===== src/rtl/axi_lite_pkg.sv =====
// Shared encodings for the AXI4-Lite command master: FSM states, response codes
// and the data pattern returned when a phase times out.
package axi_lite_pkg;

  localparam logic [3:0] ST_IDLE    = 4'd0;
  localparam logic [3:0] ST_WR      = 4'd1;
  localparam logic [3:0] ST_WR_RESP = 4'd2;
  localparam logic [3:0] ST_RD_ADDR = 4'd3;
  localparam logic [3:0] ST_RD_DATA = 4'd4;
  localparam logic [3:0] ST_RSP     = 4'd5;

  localparam logic [1:0] RESP_OKAY   = 2'b00;
  localparam logic [1:0] RESP_EXOKAY = 2'b01;
  localparam logic [1:0] RESP_SLVERR = 2'b10;
  localparam logic [1:0] RESP_DECERR = 2'b11;

  localparam logic [31:0] TIMEOUT_FILL = 32'hDEAD_BEEF;

  // States in which the master is waiting on the slave.
  function automatic logic is_wait_state(input logic [3:0] st);
    return (st == ST_WR) || (st == ST_WR_RESP) || (st == ST_RD_ADDR) || (st == ST_RD_DATA);
  endfunction

endpackage


===== src/rtl/axi_lite_master_cmd_if.sv =====
// Single-outstanding command port to AXI4-Lite master bridge.
// Optional per-phase watchdog is compiled in with `define AXI_LITE_MST_TIMEOUT_EN.
module axi_lite_master_cmd_if
  import axi_lite_pkg::*;
#(
  parameter logic [31:0] BASE_ADDR      = 32'h0000_0000,
  parameter logic [15:0] TIMEOUT_CYCLES = 16'd1024
) (
  input  logic        clk,
  input  logic        rst_n,

  input  logic        cmd_valid,
  output logic        cmd_ready,
  input  logic        cmd_write,
  input  logic [31:0] cmd_addr,
  input  logic [31:0] cmd_wdata,
  input  logic [3:0]  cmd_wstrb,

  output logic        rsp_valid,
  input  logic        rsp_ready,
  output logic [31:0] rsp_rdata,
  output logic [1:0]  rsp_resp,

  output logic        m_axi_awvalid,
  output logic [31:0] m_axi_awaddr,
  input  logic        m_axi_awready,
  output logic        m_axi_wvalid,
  output logic [31:0] m_axi_wdata,
  output logic [3:0]  m_axi_wstrb,
  input  logic        m_axi_wready,
  input  logic        m_axi_bvalid,
  input  logic [1:0]  m_axi_bresp,
  output logic        m_axi_bready,
  output logic        m_axi_arvalid,
  output logic [31:0] m_axi_araddr,
  input  logic        m_axi_arready,
  input  logic        m_axi_rvalid,
  input  logic [31:0] m_axi_rdata,
  input  logic [1:0]  m_axi_rresp,
  output logic        m_axi_rready
);

  logic [3:0]  state_reg, state_next;
  logic        cmd_ready_reg, cmd_ready_next;
  logic        write_reg, write_next;
  logic [31:0] addr_reg, addr_next;
  logic [31:0] wdata_reg, wdata_next;
  logic [3:0]  wstrb_reg, wstrb_next;
  logic        awvalid_reg, awvalid_next;
  logic        wvalid_reg, wvalid_next;
  logic        aw_done_reg, aw_done_next;
  logic        w_done_reg, w_done_next;
  logic        bready_reg, bready_next;
  logic        arvalid_reg, arvalid_next;
  logic        rready_reg, rready_next;
  logic        rsp_valid_reg, rsp_valid_next;
  logic [31:0] rsp_rdata_reg, rsp_rdata_next;
  logic [1:0]  rsp_resp_reg, rsp_resp_next;

  logic aw_fire, w_fire, b_fire, ar_fire, r_fire, cmd_fire;
  logic aw_done_now, w_done_now;
  logic timeout_hit;

  assign cmd_fire    = cmd_valid & cmd_ready_reg;
  assign aw_fire     = awvalid_reg & m_axi_awready;
  assign w_fire      = wvalid_reg & m_axi_wready;
  assign b_fire      = bready_reg & m_axi_bvalid;
  assign ar_fire     = arvalid_reg & m_axi_arready;
  assign r_fire      = rready_reg & m_axi_rvalid;
  assign aw_done_now = aw_done_reg | aw_fire;
  assign w_done_now  = w_done_reg | w_fire;

`ifdef AXI_LITE_MST_TIMEOUT_EN
  logic [15:0] tmo_cnt_reg;

  // Restarts whenever the state changes, so each AXI phase gets its own budget.
  always_ff @(posedge clk or negedge rst_n) begin
    if (!rst_n) begin
      tmo_cnt_reg <= '0;
    end else if (state_next != state_reg) begin
      tmo_cnt_reg <= '0;
    end else if (is_wait_state(state_reg)) begin
      tmo_cnt_reg <= tmo_cnt_reg + 16'd1;
    end
  end

  assign timeout_hit = is_wait_state(state_reg) && (tmo_cnt_reg == TIMEOUT_CYCLES - 16'd1);
`else
  logic unused_timeout_cycles;
  assign unused_timeout_cycles = ^TIMEOUT_CYCLES;
  assign timeout_hit = 1'b0;
`endif

  always_ff @(posedge clk or negedge rst_n) begin
    if (!rst_n) begin
      state_reg     <= ST_IDLE;
      cmd_ready_reg <= 1'b1;
      write_reg     <= 1'b0;
      addr_reg      <= '0;
      wdata_reg     <= '0;
      wstrb_reg     <= '0;
      awvalid_reg   <= 1'b0;
      wvalid_reg    <= 1'b0;
      aw_done_reg   <= 1'b0;
      w_done_reg    <= 1'b0;
      bready_reg    <= 1'b0;
      arvalid_reg   <= 1'b0;
      rready_reg    <= 1'b0;
      rsp_valid_reg <= 1'b0;
      rsp_rdata_reg <= '0;
      rsp_resp_reg  <= '0;
    end else begin
      state_reg     <= state_next;
      cmd_ready_reg <= cmd_ready_next;
      write_reg     <= write_next;
      addr_reg      <= addr_next;
      wdata_reg     <= wdata_next;
      wstrb_reg     <= wstrb_next;
      awvalid_reg   <= awvalid_next;
      wvalid_reg    <= wvalid_next;
      aw_done_reg   <= aw_done_next;
      w_done_reg    <= w_done_next;
      bready_reg    <= bready_next;
      arvalid_reg   <= arvalid_next;
      rready_reg    <= rready_next;
      rsp_valid_reg <= rsp_valid_next;
      rsp_rdata_reg <= rsp_rdata_next;
      rsp_resp_reg  <= rsp_resp_next;
    end
  end

  // IDLE with cmd_ready low means a command is latched and the channel is launched next.
  always_comb begin
    state_next = state_reg;
    case (state_reg)
      ST_IDLE:    if (!cmd_ready_reg) state_next = write_reg ? ST_WR : ST_RD_ADDR;
      ST_WR:      if (aw_done_now && w_done_now) state_next = ST_WR_RESP;
      ST_WR_RESP: if (b_fire) state_next = ST_RSP;
      ST_RD_ADDR: if (ar_fire) state_next = ST_RD_DATA;
      ST_RD_DATA: if (r_fire) state_next = ST_RSP;
      ST_RSP:     if (rsp_valid_reg && rsp_ready) state_next = ST_IDLE;
      default:    state_next = ST_IDLE;
    endcase
    if (timeout_hit) state_next = ST_RSP;
  end

  always_comb begin
    cmd_ready_next = cmd_ready_reg;
    write_next     = write_reg;
    addr_next      = addr_reg;
    wdata_next     = wdata_reg;
    wstrb_next     = wstrb_reg;
    awvalid_next   = awvalid_reg;
    wvalid_next    = wvalid_reg;
    aw_done_next   = aw_done_reg;
    w_done_next    = w_done_reg;
    bready_next    = bready_reg;
    arvalid_next   = arvalid_reg;
    rready_next    = rready_reg;
    rsp_valid_next = rsp_valid_reg;
    rsp_rdata_next = rsp_rdata_reg;
    rsp_resp_next  = rsp_resp_reg;

    case (state_reg)
      ST_IDLE: begin
        if (cmd_ready_reg) begin
          if (cmd_fire) begin
            cmd_ready_next = 1'b0;
            write_next     = cmd_write;
            addr_next      = cmd_addr + BASE_ADDR;
            wdata_next     = cmd_wdata;
            wstrb_next     = cmd_wstrb;
          end
        end else if (write_reg) begin
          awvalid_next = 1'b1;
          wvalid_next  = 1'b1;
          aw_done_next = 1'b0;
          w_done_next  = 1'b0;
        end else begin
          arvalid_next = 1'b1;
        end
      end
      ST_WR: begin
        if (aw_fire) awvalid_next = 1'b0;
        if (w_fire) wvalid_next = 1'b0;
        aw_done_next = aw_done_now;
        w_done_next  = w_done_now;
        if (aw_done_now && w_done_now) bready_next = 1'b1;
      end
      ST_WR_RESP: begin
        if (b_fire) begin
          bready_next    = 1'b0;
          rsp_resp_next  = m_axi_bresp;
          rsp_rdata_next = '0;
          rsp_valid_next = 1'b1;
        end
      end
      ST_RD_ADDR: begin
        if (ar_fire) begin
          arvalid_next = 1'b0;
          rready_next  = 1'b1;
        end
      end
      ST_RD_DATA: begin
        if (r_fire) begin
          rready_next    = 1'b0;
          rsp_rdata_next = m_axi_rdata;
          rsp_resp_next  = m_axi_rresp;
          rsp_valid_next = 1'b1;
        end
      end
      ST_RSP: begin
        if (rsp_valid_reg && rsp_ready) begin
          rsp_valid_next = 1'b0;
          cmd_ready_next = 1'b1;
        end
      end
      default: begin
        cmd_ready_next = 1'b1;
      end
    endcase

    // A timed-out phase abandons the bus entirely; late responses then find no ready.
    if (timeout_hit) begin
      awvalid_next   = 1'b0;
      wvalid_next    = 1'b0;
      bready_next    = 1'b0;
      arvalid_next   = 1'b0;
      rready_next    = 1'b0;
      rsp_rdata_next = TIMEOUT_FILL;
      rsp_resp_next  = RESP_SLVERR;
      rsp_valid_next = 1'b1;
    end
  end

  assign cmd_ready     = cmd_ready_reg;
  assign rsp_valid     = rsp_valid_reg;
  assign rsp_rdata     = rsp_rdata_reg;
  assign rsp_resp      = rsp_resp_reg;
  assign m_axi_awvalid = awvalid_reg;
  assign m_axi_awaddr  = addr_reg;
  assign m_axi_wvalid  = wvalid_reg;
  assign m_axi_wdata   = wdata_reg;
  assign m_axi_wstrb   = wstrb_reg;
  assign m_axi_bready  = bready_reg;
  assign m_axi_arvalid = arvalid_reg;
  assign m_axi_araddr  = addr_reg;
  assign m_axi_rready  = rready_reg;

endmodule


===== config.mk =====
export PLATFORM = ihp-sg13g2
export DESIGN_NAME = axi_lite_master_cmd_if
export DESIGN_NICKNAME = d
export VERILOG_FILES = /design/src/rtl/axi_lite_pkg.sv /design/src/rtl/axi_lite_master_cmd_if.sv
export SDC_FILE = /design/constraint.sdc
export NUM_CORES = 1
export LEC_CHECK = 0
export BUFFER_PORTS_ARGS = -buffer_cell sg13g2_buf_2
export CORE_MARGIN = 20
export CORE_UTILIZATION = 33
export DETAILED_ROUTE_END_ITERATION = 8
export SETUP_SLACK_MARGIN = 0.02
export SYNTH_ARGS = -nofsm -noshare
export SYNTH_HDL_FRONTEND = slang
export SYNTH_SLANG_ARGS = --single-unit

===== constraint.sdc =====
create_clock -name clk -period 3.1 [get_ports clk]
set_input_delay 0.465 -clock clk [delete_from_list [all_inputs] [get_ports clk]]
set_output_delay 0.465 -clock clk [all_outputs]
set_load 0.05 [all_outputs]

# Yosys cells after proc, flatten, opt, wreduce, memory -nomap -nowiden
# Index checks and enable logic that the tools add are counted.
# totals
latch_bits,0
romBits,0
regBits,116
ram_bits,0
mem_count,0
word_cells,103
input_bits,114
# classes
n_eq_ne,15
addsub,0
reduce_logical,21
bitwise_logic,9
shifts,0
n_lt_le_gt_ge,0
div,0
mul,0
muxes,42
# ops
operator,n
$mux W32,2
$pmux W32 S2,1
$mux W4,6
$pmux W4 S6,1
$ne A2 B2 Y1 const B,10
$mux W1,19
$reduce_and A4 Y1,4
$reduce_and A3 Y1,5
$pmux W1 S2,7
$reduce_bool A2 Y1,5
$eq A4 B2 Y1 const B,2
$eq A4 B3 Y1 const B,2
$and A1 B1 Y1,6
$mux W2,3
$pmux W1 S3,2
$reduce_and A6 Y1,1
$eq A4 B1 Y1 const B,1
$logic_not A4 Y1,1
$pmux W2 S2,1
$reduce_or A4 Y1,1
$reduce_bool A3 Y1,1
$logic_and A1 B1 Y1,2
$or A1 B1 Y1,2
$reduce_and A2 Y1,1
$not A1 Y1,1

# Depth between registers and ports, before layout
# Gate-level depths: netlist (run 1).
# depth
word_depth,5
mapped_depth,7
mapped_depth_nobuf,5

# Worst setup path before layout (run 1)
# Ideal clock, no wire load.
# synth_timing
kind,input port to flip-flop
startpoint,input cmd_valid
endpoint,register addr_reg[0] (netlist: m_axi_araddr[0])
required_ns,2.977
arrival_ns,1.100
path_slack_ns,1.877
n_path_buf,3
stages,6
cell_sequence,nor2b_1 > and3_1 > buf_8 > buf_16 > buf_16 > mux2_1
# synth_via
elab_chain_len,2
# synth_lines
element,line,source
start: declaration,axi_lite_master_cmd_if.sv:12,"input logic cmd_valid,"
$and A1 B1 Y1,axi_lite_master_cmd_if.sv:64,assign cmd_fire = cmd_valid & cmd_ready_reg;
$reduce_and A3 Y1 (no line),n/a,
end signal: assignment,axi_lite_master_cmd_if.sv:116,addr_reg <= addr_next;
end: declaration,axi_lite_master_cmd_if.sv:46,"logic [31:0] addr_reg, addr_next;"
# No other way between the ends.
# A chain may end at the register's enable or synchronous reset.

# Worst setup path after layout (run 1)
# layout_timing
startpoint,register state_reg[2]
endpoint,register rsp_rdata_reg[15] (netlist: rsp_rdata[15])
# layout_via
elab_chain_len,3
elab_cells_between_ends,7
# layout_lines
element,line,source
start: declaration,axi_lite_master_cmd_if.sv:43,"logic [3:0] state_reg, state_next;"
start signal: assignment,axi_lite_master_cmd_if.sv:113,state_reg <= state_next;
$eq A4 B3 Y1 or $eq A4 B2 Y1 (tied branches),axi_lite_master_cmd_if.sv:164,case (state_reg)
$ne A2 B2 Y1 (no line) or $reduce_bool A2 Y1 (tied branches),n/a,
$reduce_and A3 Y1 (no line),n/a,
end signal: assignment,axi_lite_master_cmd_if.sv:127,rsp_rdata_reg <= rsp_rdata_next;
end: declaration,axi_lite_master_cmd_if.sv:57,"logic [31:0] rsp_rdata_reg, rsp_rdata_next;"
# Several ways; a longest one is shown, not always the timed one.

==> results.toml, run 1 <==
[status]
run_status = "complete, but fails checks"
violations = "max-fanout violations"

[run]
drv_cap = 0

[floorplan]
fp.dieArea_um2 = 42370
coreArea_um2 = 26920
start_util_pct = 33.72
fp.dieH_um = 205.8
taps = 0
io-pin-count = 255
die_w_um = 205.8
floorplan.rows = 43

[layout]
antennaDiodeCount = 0
drive_above_1_share_pct = 44.43
area_delta_synth_final_pct = 38.54
fin_area_um2 = 12570
fin_nets = 821

[sta]
setup_ws_ns = 1.456
max_freq_mhz = 608.4
tightest_slew_ns = 0.3854
maxSlewViolCount = 0
hold_slack_ns = 0.2622
post-route-period-util_pct = 53.02
fin_skew_ns = 0.004684
finalCriticalPeriod_ns = 1.644
maxSlewHeadroom_pct = 84.63
drv_fanout = 1
rsz0062_at_grt = "no"
setup_violations = 0
setup_tns_ns = 0
hold_viol = 0

[global_routing]
grt_max_degree = 17
grt_util_all_layers_pct = 7.010
grt_pass1_vias = 4256
grt_overflow_total = 0
grt_pass1_wl_mm = 32.77
antenna_found_initial = 0

[synthesis]
syn_area_um2 = 9076
synth_area_leader_cell = "dfrbpq_1"
synth_top_cells_by_count = "dfrbpq_1, mux2_1, inv_1"
synth_most_common_cell = "dfrbpq_1"
synth-main-ff-cell = "dfrbpq_1"
avgSynthCellArea_um2 = 22.24
yosysSeqAreaShare_pct = 62.08
synth_nets = 522
ys_types = 27
syn_inst = 408
synth_top_area_share_pct = 62.08
synth-seq-cells = 115
synth_area_leaders = "dfrbpq_1, mux2_1, o21ai_1"
yosys_warnings = 1

[cts]
hold_buffers = 0
htreeDepth = 5
cts_inserted_buffers = 49
post_cts_resized = 0
postCtsSetupBuffers = 0
clk_latency_ns = 0.36
cts.sinks = 115
clkTransAtPathRegs_ns = 0.02
clockBufferDepth = 3
cts-root-buf = "buf_8"
cts_tree = "built"

[detailed_routing]
num_vias = 3830
wl_mm = 22.71
dr.pass1.iters = 4
drcViolationCount = 0
postRouteAntennaNets = 0
vias_per_cell = 5.334
routedWlPerCell_um = 31.64
drt-initial-drc-count = 98

[min_path]
holdPathStages = 3
worstHoldStart = "m_axi_rdata[13]"
holdCritPathClass = "primary input to flip-flop"
whs_endpoint = "rsp_rdata[13]"

[critical_path]
critPathArrivalTime_ns = 1.87
r2r-start = "state_reg[2]"
regToRegEndpoint = "rsp_rdata[15]"
setup.worst_path.start = "state_reg[2]"
critPathKind = "flip-flop to flip-flop"
ff2ff_setup_slack_ns = 1.46
cp.required_ns = 3.33
reg2regPathDepth = 7
cp-start-kind = "flip-flop"
critPathMaxFanout = 8
critPathCaptureType = "flip-flop"

[power_and_ir_drop]
power_density_nw_per_um2 = 329.7
ir_drop_uv = 3665
finalPower_mw = 4.145
p_leak_nw = 1000

[place]
dp_hpwl_mm = 18.34
dpl_worst_slack_ns = 1.261
numPortBuffers = 254
gp_congestion = 0.6016
placed_area_um2 = 11000
-- worst max-delay path: stages, from the launching register on --
cell and delay [ns]:
dfrbpq_1 0.27, inv_1 0.17, nor4_2 0.33, buf_1 0.21
buf_1 0.19, buf_1 0.20, nand2_1 0.09, o21ai_1 0.05
-- placed cells by master (no fill, tap or decap), drive strengths merged --
cell / n
nor2: 6
inv: 56
nor3: 2
mux2: 75
o21ai: 38
and3: 2
nand2: 41
a22oi: 4
xnor2: 1
a21o: 2
nand3b: 1
and2: 3
buf: 348
nor2b: 3
dfrbpq: 115
a21oi: 9
nor4: 4
or2: 1
nand3: 6
nand4: 1
-- layer usage --
layer	wire, um	part of all wire [%]	global-route usage, %	vias up
Metal1	-	-	-	2026
Metal2	12160	54	16.98	1784
Metal3	10450	46	11.64	20
Metal4	104	0.46	0	0
Metal5	0	0	0	-
-- metrics by stage --
stage                     util [%]  cells
final                        46.71    718
after global routing         46.71    718
after CTS                    46.71    718
after detailed placement     40.86    656
after global placement       40.86    656
after floorplan                  -    408
-- area by class of cell --
class                   instances  area (um2)
repair buffers                299        2635
clock buffers                  49        1504
multi-input cells             199        2497
fillers                      1534       14340
clock inverters                13       70.76
inverters                      43       234.1
flip-flops and latches        115        5634
-- kinds of logic after synthesis --
kind of cell / synth area share [%]
flip-flops: 62.08
buffers and inverters: 10.42
multiplexers: 15.17
AND/OR/NAND/NOR: 6.717
AO/OA/AOI/OAI: 5.456
XOR/XNOR: 0.1599
-- where the power goes --
| group | switching [mW] | total, mW | internal [mW] |
|---|---|---|---|
| logic | 0.0341 | 0.0743 | 0.0401 |
| clock network | 0.595 | 2.13 | 1.54 |
| registers | 0 | 1.94 | 1.94 |
-- how the worst max path moves through the flow --
stage / endpoint
finish: rsp_rdata[15]
floorplan: m_axi_araddr[0]
CTS: rsp_rdata[10]
global route: rsp_rdata[10]
global placement: m_axi_araddr[9]
detailed placement: m_axi_araddr[9]
Note: power is estimated with default switching activity, not from simulation.
==> inputs of run 2 (changes only) <==
- clock period: 3.1 -> 1.4 ns (I/O delays scaled with it)
==> run 2 against run 1 <==
  * The run still ends with max-fanout violations unresolved
  * Utilization grew 1.8 points
  * Critical endpoint is now m_axi_wdata[30]
  * First-iteration DRC count grew 54%
  * Critical path type unchanged
  * Routed wire length is 0.70% lower
  * Via count up 4.5%
  * Clock skew down 0.00079 ns
  * Largest cell class unchanged
  * Hold slack worse by 0.24 ns
  * Die area did not move
==> results.toml, run 2 (synthesis results as in run 1) <==
[status]
run_status = "complete, but fails checks"
violations = "max-fanout violations"

[layout]
fin_util_pct = 48.49
final_common_cell = "buf_2"
final_cell_mix = "buf_2, dfrbpq_1, mux2_1"
antennaDiodeCount = 0
area_delta_synth_final_pct = 43.80
drive_above_1_share_pct = 45.39
fin_nets = 852
instances_no_fill = 749
fin_area_um2 = 13050

[floorplan]
taps = 0
coreArea_um2 = 26920
start_util_pct = 33.72
io-pin-count = 255
fp.dieH_um = 205.8
die_w_um = 205.8
fp.dieArea_um2 = 42370
floorplan.rows = 43

[min_path]
holdCritPathClass = "primary input to flip-flop"

[global_routing]
grt_util_all_layers_pct = 6.999
grt_overflow_total = 0
antenna_found_initial = 0
grt_pass1_vias = 4401
grt_pass1_wl_mm = 32.68
grt_max_degree = 17

[power_and_ir_drop]
ir_drop_uv = 7352
power_density_nw_per_um2 = 704.8
p_leak_nw = 981.4
finalPower_mw = 9.199

[critical_path]
ff2ff_setup_slack_ns = 0.12
cp_slowest_stage_delay_ns = 0.22
critPathKind = "flip-flop to flip-flop"
critPathMaxFanout = 8
cp_slowest_cell = "dfrbpq_1"
crit_chain = "buf_1 > nor2b_1 > and3_1 > buf_8 > buf_4 > buf_2 > mux2_1"
cp.required_ns = 1.64
cp-start-kind = "flip-flop"
critPathArrivalTime_ns = 1.52
critPathCaptureType = "flip-flop"

[detailed_routing]
wl_metal4_um = 129
num_vias = 4001
route.metal3.wl_mm = 10.34
drcViolationCount = 0
postRouteAntennaNets = 0
dr.pass1.iters = 4
vias_per_cell = 5.342
drt-initial-drc-count = 151
routedWlPerCell_um = 30.11
drt-metal2-wl_mm = 12.09
wl_mm = 22.56

[sta]
finalCriticalPeriod_ns = 1.279
setup_tns_ns = 0
setup_violations = 0
drv_fanout = 1
max_freq_mhz = 782.0
post-route-period-util_pct = 91.34
maxSlewViolCount = 0
rsz0062_at_grt = "no"
setup_ws_ns = 0.1212
hold_slack_ns = 0.01775
hold_viol = 0
tightest_slew_ns = 0.2438
fin_skew_ns = 0.003896
maxSlewHeadroom_pct = 90.28

[cts]
clockBufferDepth = 3
htreeDepth = 5
cts-root-buf = "buf_8"
cts_tree = "built"
cts.sinks = 115
clkTransAtPathRegs_ns = 0.02
cts_inserted_buffers = 49
post_cts_resized = 0
clk_latency_ns = 0.36

[place]
dpl.cell_count = 672
numPortBuffers = 254
gp_congestion = 0.5904
placed_area_um2 = 11260
dp_hpwl_mm = 18.31
dpl_worst_slack_ns = -0.01225

[run]
drv_cap = 0
-- run 2: final cells by class --
class / count / area (um2)
Clock buffer: 49 / 1504
Clock inverter: 13 / 70.76
Fill cell: 1504 / 13870
Inverter: 43 / 234.1
Multi-Input combinational cell: 199 / 2497
Sequential cell: 115 / 5634
Timing Repair Buffer: 330 / 3112
-- run 2: worst max-delay path: cells and delay by family, from the launching register on --
kind / cells / cell delay, ns
buf+inv: 4 / 0.50
flops: 1 / 0.22
mux: 1 / 0.18
simple gates: 2 / 0.25
-- run 2: what timing repair did --
| item | 4_1_cts | 5_1_grt |
|---|---|---|
| hold endpoints to repair | 11 | 1 |
| hold buffers | 11 | 1 |
| setup endpoints to repair | 2 | 0 |
| setup buffers | 3 | 0 |
-- run 2: worst paths after layout --
check,startpoint,endpoint,depth (start not counted)
max,state_reg[0],m_axi_wdata[30],7
min,m_axi_rdata[9],rsp_rdata[9],3
max reg2reg,state_reg[0],m_axi_wdata[30],7
min reg2reg,rsp_rdata[27],rsp_rdata[27],2
max in group asynchronous,rst_n,m_axi_wdata[20],4
min in group asynchronous,rst_n,rsp_rdata[17],2
-- run 2: power breakdown --
part / total [mW] / internal (mW) / switching, mW
Clock: 4.72 / 3.41 / 1.31
Sequential: 4.29 / 4.29 / 0
Combinational: 0.193 / 0.115 / 0.0787
-- run 2: per-layer routing --
layer	track usage, %	vias up	share of wire [%]
Metal1	-	2096	-
Metal2	17.01	1862	54
Metal3	11.58	43	46
Metal4	0	0	0.57
Metal5	0	-	0
==> inputs of run 3 (changes only) <==
- BUFFER_PORTS_ARGS: -buffer_cell sg13g2_buf_2 -> unset
- DONT_BUFFER_PORTS: unset -> 1
- PLACE_DENSITY_LB_ADDON: unset -> 0.12
==> run 3 against run 2 <==
  * The flow finishes with violations (negative hold slack, max-fanout violations)
  * Setup slack better by 0.019 ns
  * Die area unchanged
  * Fmax up 1.5%
  * Combinational power about the same
  * Clock-buffer cell count unchanged
  * Critical path depth down 1
  * First-iteration DRC count down 43%
  * Power up 0.31%
  * Design area down 7.0%
  * Global-route usage down 0.49 points
  * Clock power about the same
  * Clock skew up 0.013 ns
  * Highest routed layer unchanged
  * Largest power group unchanged
==> results.toml, run 3 (synthesis results as in run 1) <==
[status]
run_status = "complete, but fails checks"
violations = "negative hold slack, max-fanout violations"

[floorplan]
coreArea_um2 = 26920
fp.dieArea_um2 = 42370
taps = 0
floorplan.rows = 43
start_util_pct = 33.72
io-pin-count = 255
die_w_um = 205.8
fp.dieH_um = 205.8

[sta]
maxSlewHeadroom_pct = 81.51
tightest_slew_ns = 0.4637
setup_violations = 0
hold_viol = 103
setup_tns_ns = 0
drv_fanout = 1
hold_slack_ns = -0.03503
max_freq_mhz = 793.8
finalCriticalPeriod_ns = 1.260
rsz0062_at_grt = "no"
fin_skew_ns = 0.01678
maxSlewViolCount = 0
setup_ws_ns = 0.1403
post-route-period-util_pct = 89.98

[place]
dpl_worst_slack_ns = 0.1468
dp_hpwl_mm = 14.58
gp_congestion = 0.5765
numPortBuffers = 0
dpl.cell_count = 414

[critical_path]
crit_path_end = "rsp_rdata[30]"
reg2regPathDepth = 6
setup.worst_path.start = "state_reg[0]"
critPathKind = "flip-flop to flip-flop"
r2r-start = "state_reg[0]"
cp.required_ns = 1.63
regToRegEndpoint = "rsp_rdata[30]"
ff2ff_setup_slack_ns = 0.14
critPathCaptureType = "flip-flop"
critPathArrivalTime_ns = 1.49
critPathMaxFanout = 8
cp-start-kind = "flip-flop"

[cts]
htreeDepth = 5
clk_latency_ns = 0.38
post_cts_resized = 0
cts.sinks = 115
postCtsSetupBuffers = 0
cts_inserted_buffers = 49
clkTransAtPathRegs_ns = 0.02
cts_tree = "built"
cts-root-buf = "buf_8"
hold_buffers = 101
clockBufferDepth = 3

[detailed_routing]
wl_mm = 20.94
drcViolationCount = 0
postRouteAntennaNets = 0
drt-initial-drc-count = 86
dr.pass1.iters = 4
vias_per_cell = 5.864
routedWlPerCell_um = 36.11
num_vias = 3401

[layout]
final_cell_mix = "dfrbpq_1, dlygate4sd3_1, mux2_1"
instances_no_fill = 580
drive_above_1_share_pct = 13.97
final_common_cell = "dfrbpq_1"
area_delta_synth_final_pct = 33.75
antennaDiodeCount = 0
fin_nets = 683

[global_routing]
grt_pass1_wl_mm = 29.53
grt_util_all_layers_pct = 6.507
grt_pass1_vias = 3682
grt_max_degree = 116
antenna_found_initial = 0
grt_overflow_total = 0

[min_path]
holdCritPathClass = "primary input to asynchronous set/reset pin"

[power_and_ir_drop]
finalPower_mw = 9.227
power_density_nw_per_um2 = 760.1
ir_drop_uv = 6356
p_leak_nw = 1045

[run]
drv_cap = 0
-- run 3: power breakdown --
group          internal, mW  total (mW)  switching, mW
Combinational         0.158       0.191         0.0326
Clock                  3.41        4.75           1.34
Sequential             4.29        4.29              0
-- run 3: final cells by class --
cell class	count	area [um2]
Clock inverter	13	70.76
Clock buffer	49	1504
Timing Repair Buffer	161	2199
Inverter	43	234.1
Sequential cell	115	5634
Fill cell	1475	14780
Multi-Input combinational cell	199	2497
-- run 3: routing by layer --
metal	vias to the layer above	track usage [%]	routed length, um
Metal1	1755	-	-
Metal2	1624	15.41	10680
Metal3	22	11.07	10170
Metal4	0	0.01060	91
Metal5	-	0	0
-- run 3: worst min-delay path by stage --
stage | from | endpoint | slack [ns] | depth (start not counted)
floorplan | aw_done_reg | aw_done_reg | 0.28 | 2
global placement | aw_done_reg | aw_done_reg | 0.30 | 2
detailed placement | w_done_reg | w_done_reg | 0.31 | 2
CTS | cmd_wdata[26] | m_axi_wdata[26] | -0.03 | 1
global route | m_axi_wready | m_axi_wvalid | 0.004 | 2
finish | rst_n | rsp_rdata[20] | -0.04 | 0
-- run 3: metrics by stage --
step	area (um2)	utilization (%)
4_1_cts	12090	44.91
5_1_grt	12140	45.10
3_3_place_gp	8865	32.94
2_1_floorplan	9076	-
6_report	12140	45.10
3_5_place_dp	8865	32.94
-- run 3: worst max-delay path, cell delays in order, from the launching register on --
cell      delay, ns
dfrbpq_1       0.22
buf_1          0.20
nor4_2         0.11
nor4_2         0.17
buf_4          0.16
buf_1          0.18
o21ai_1        0.09
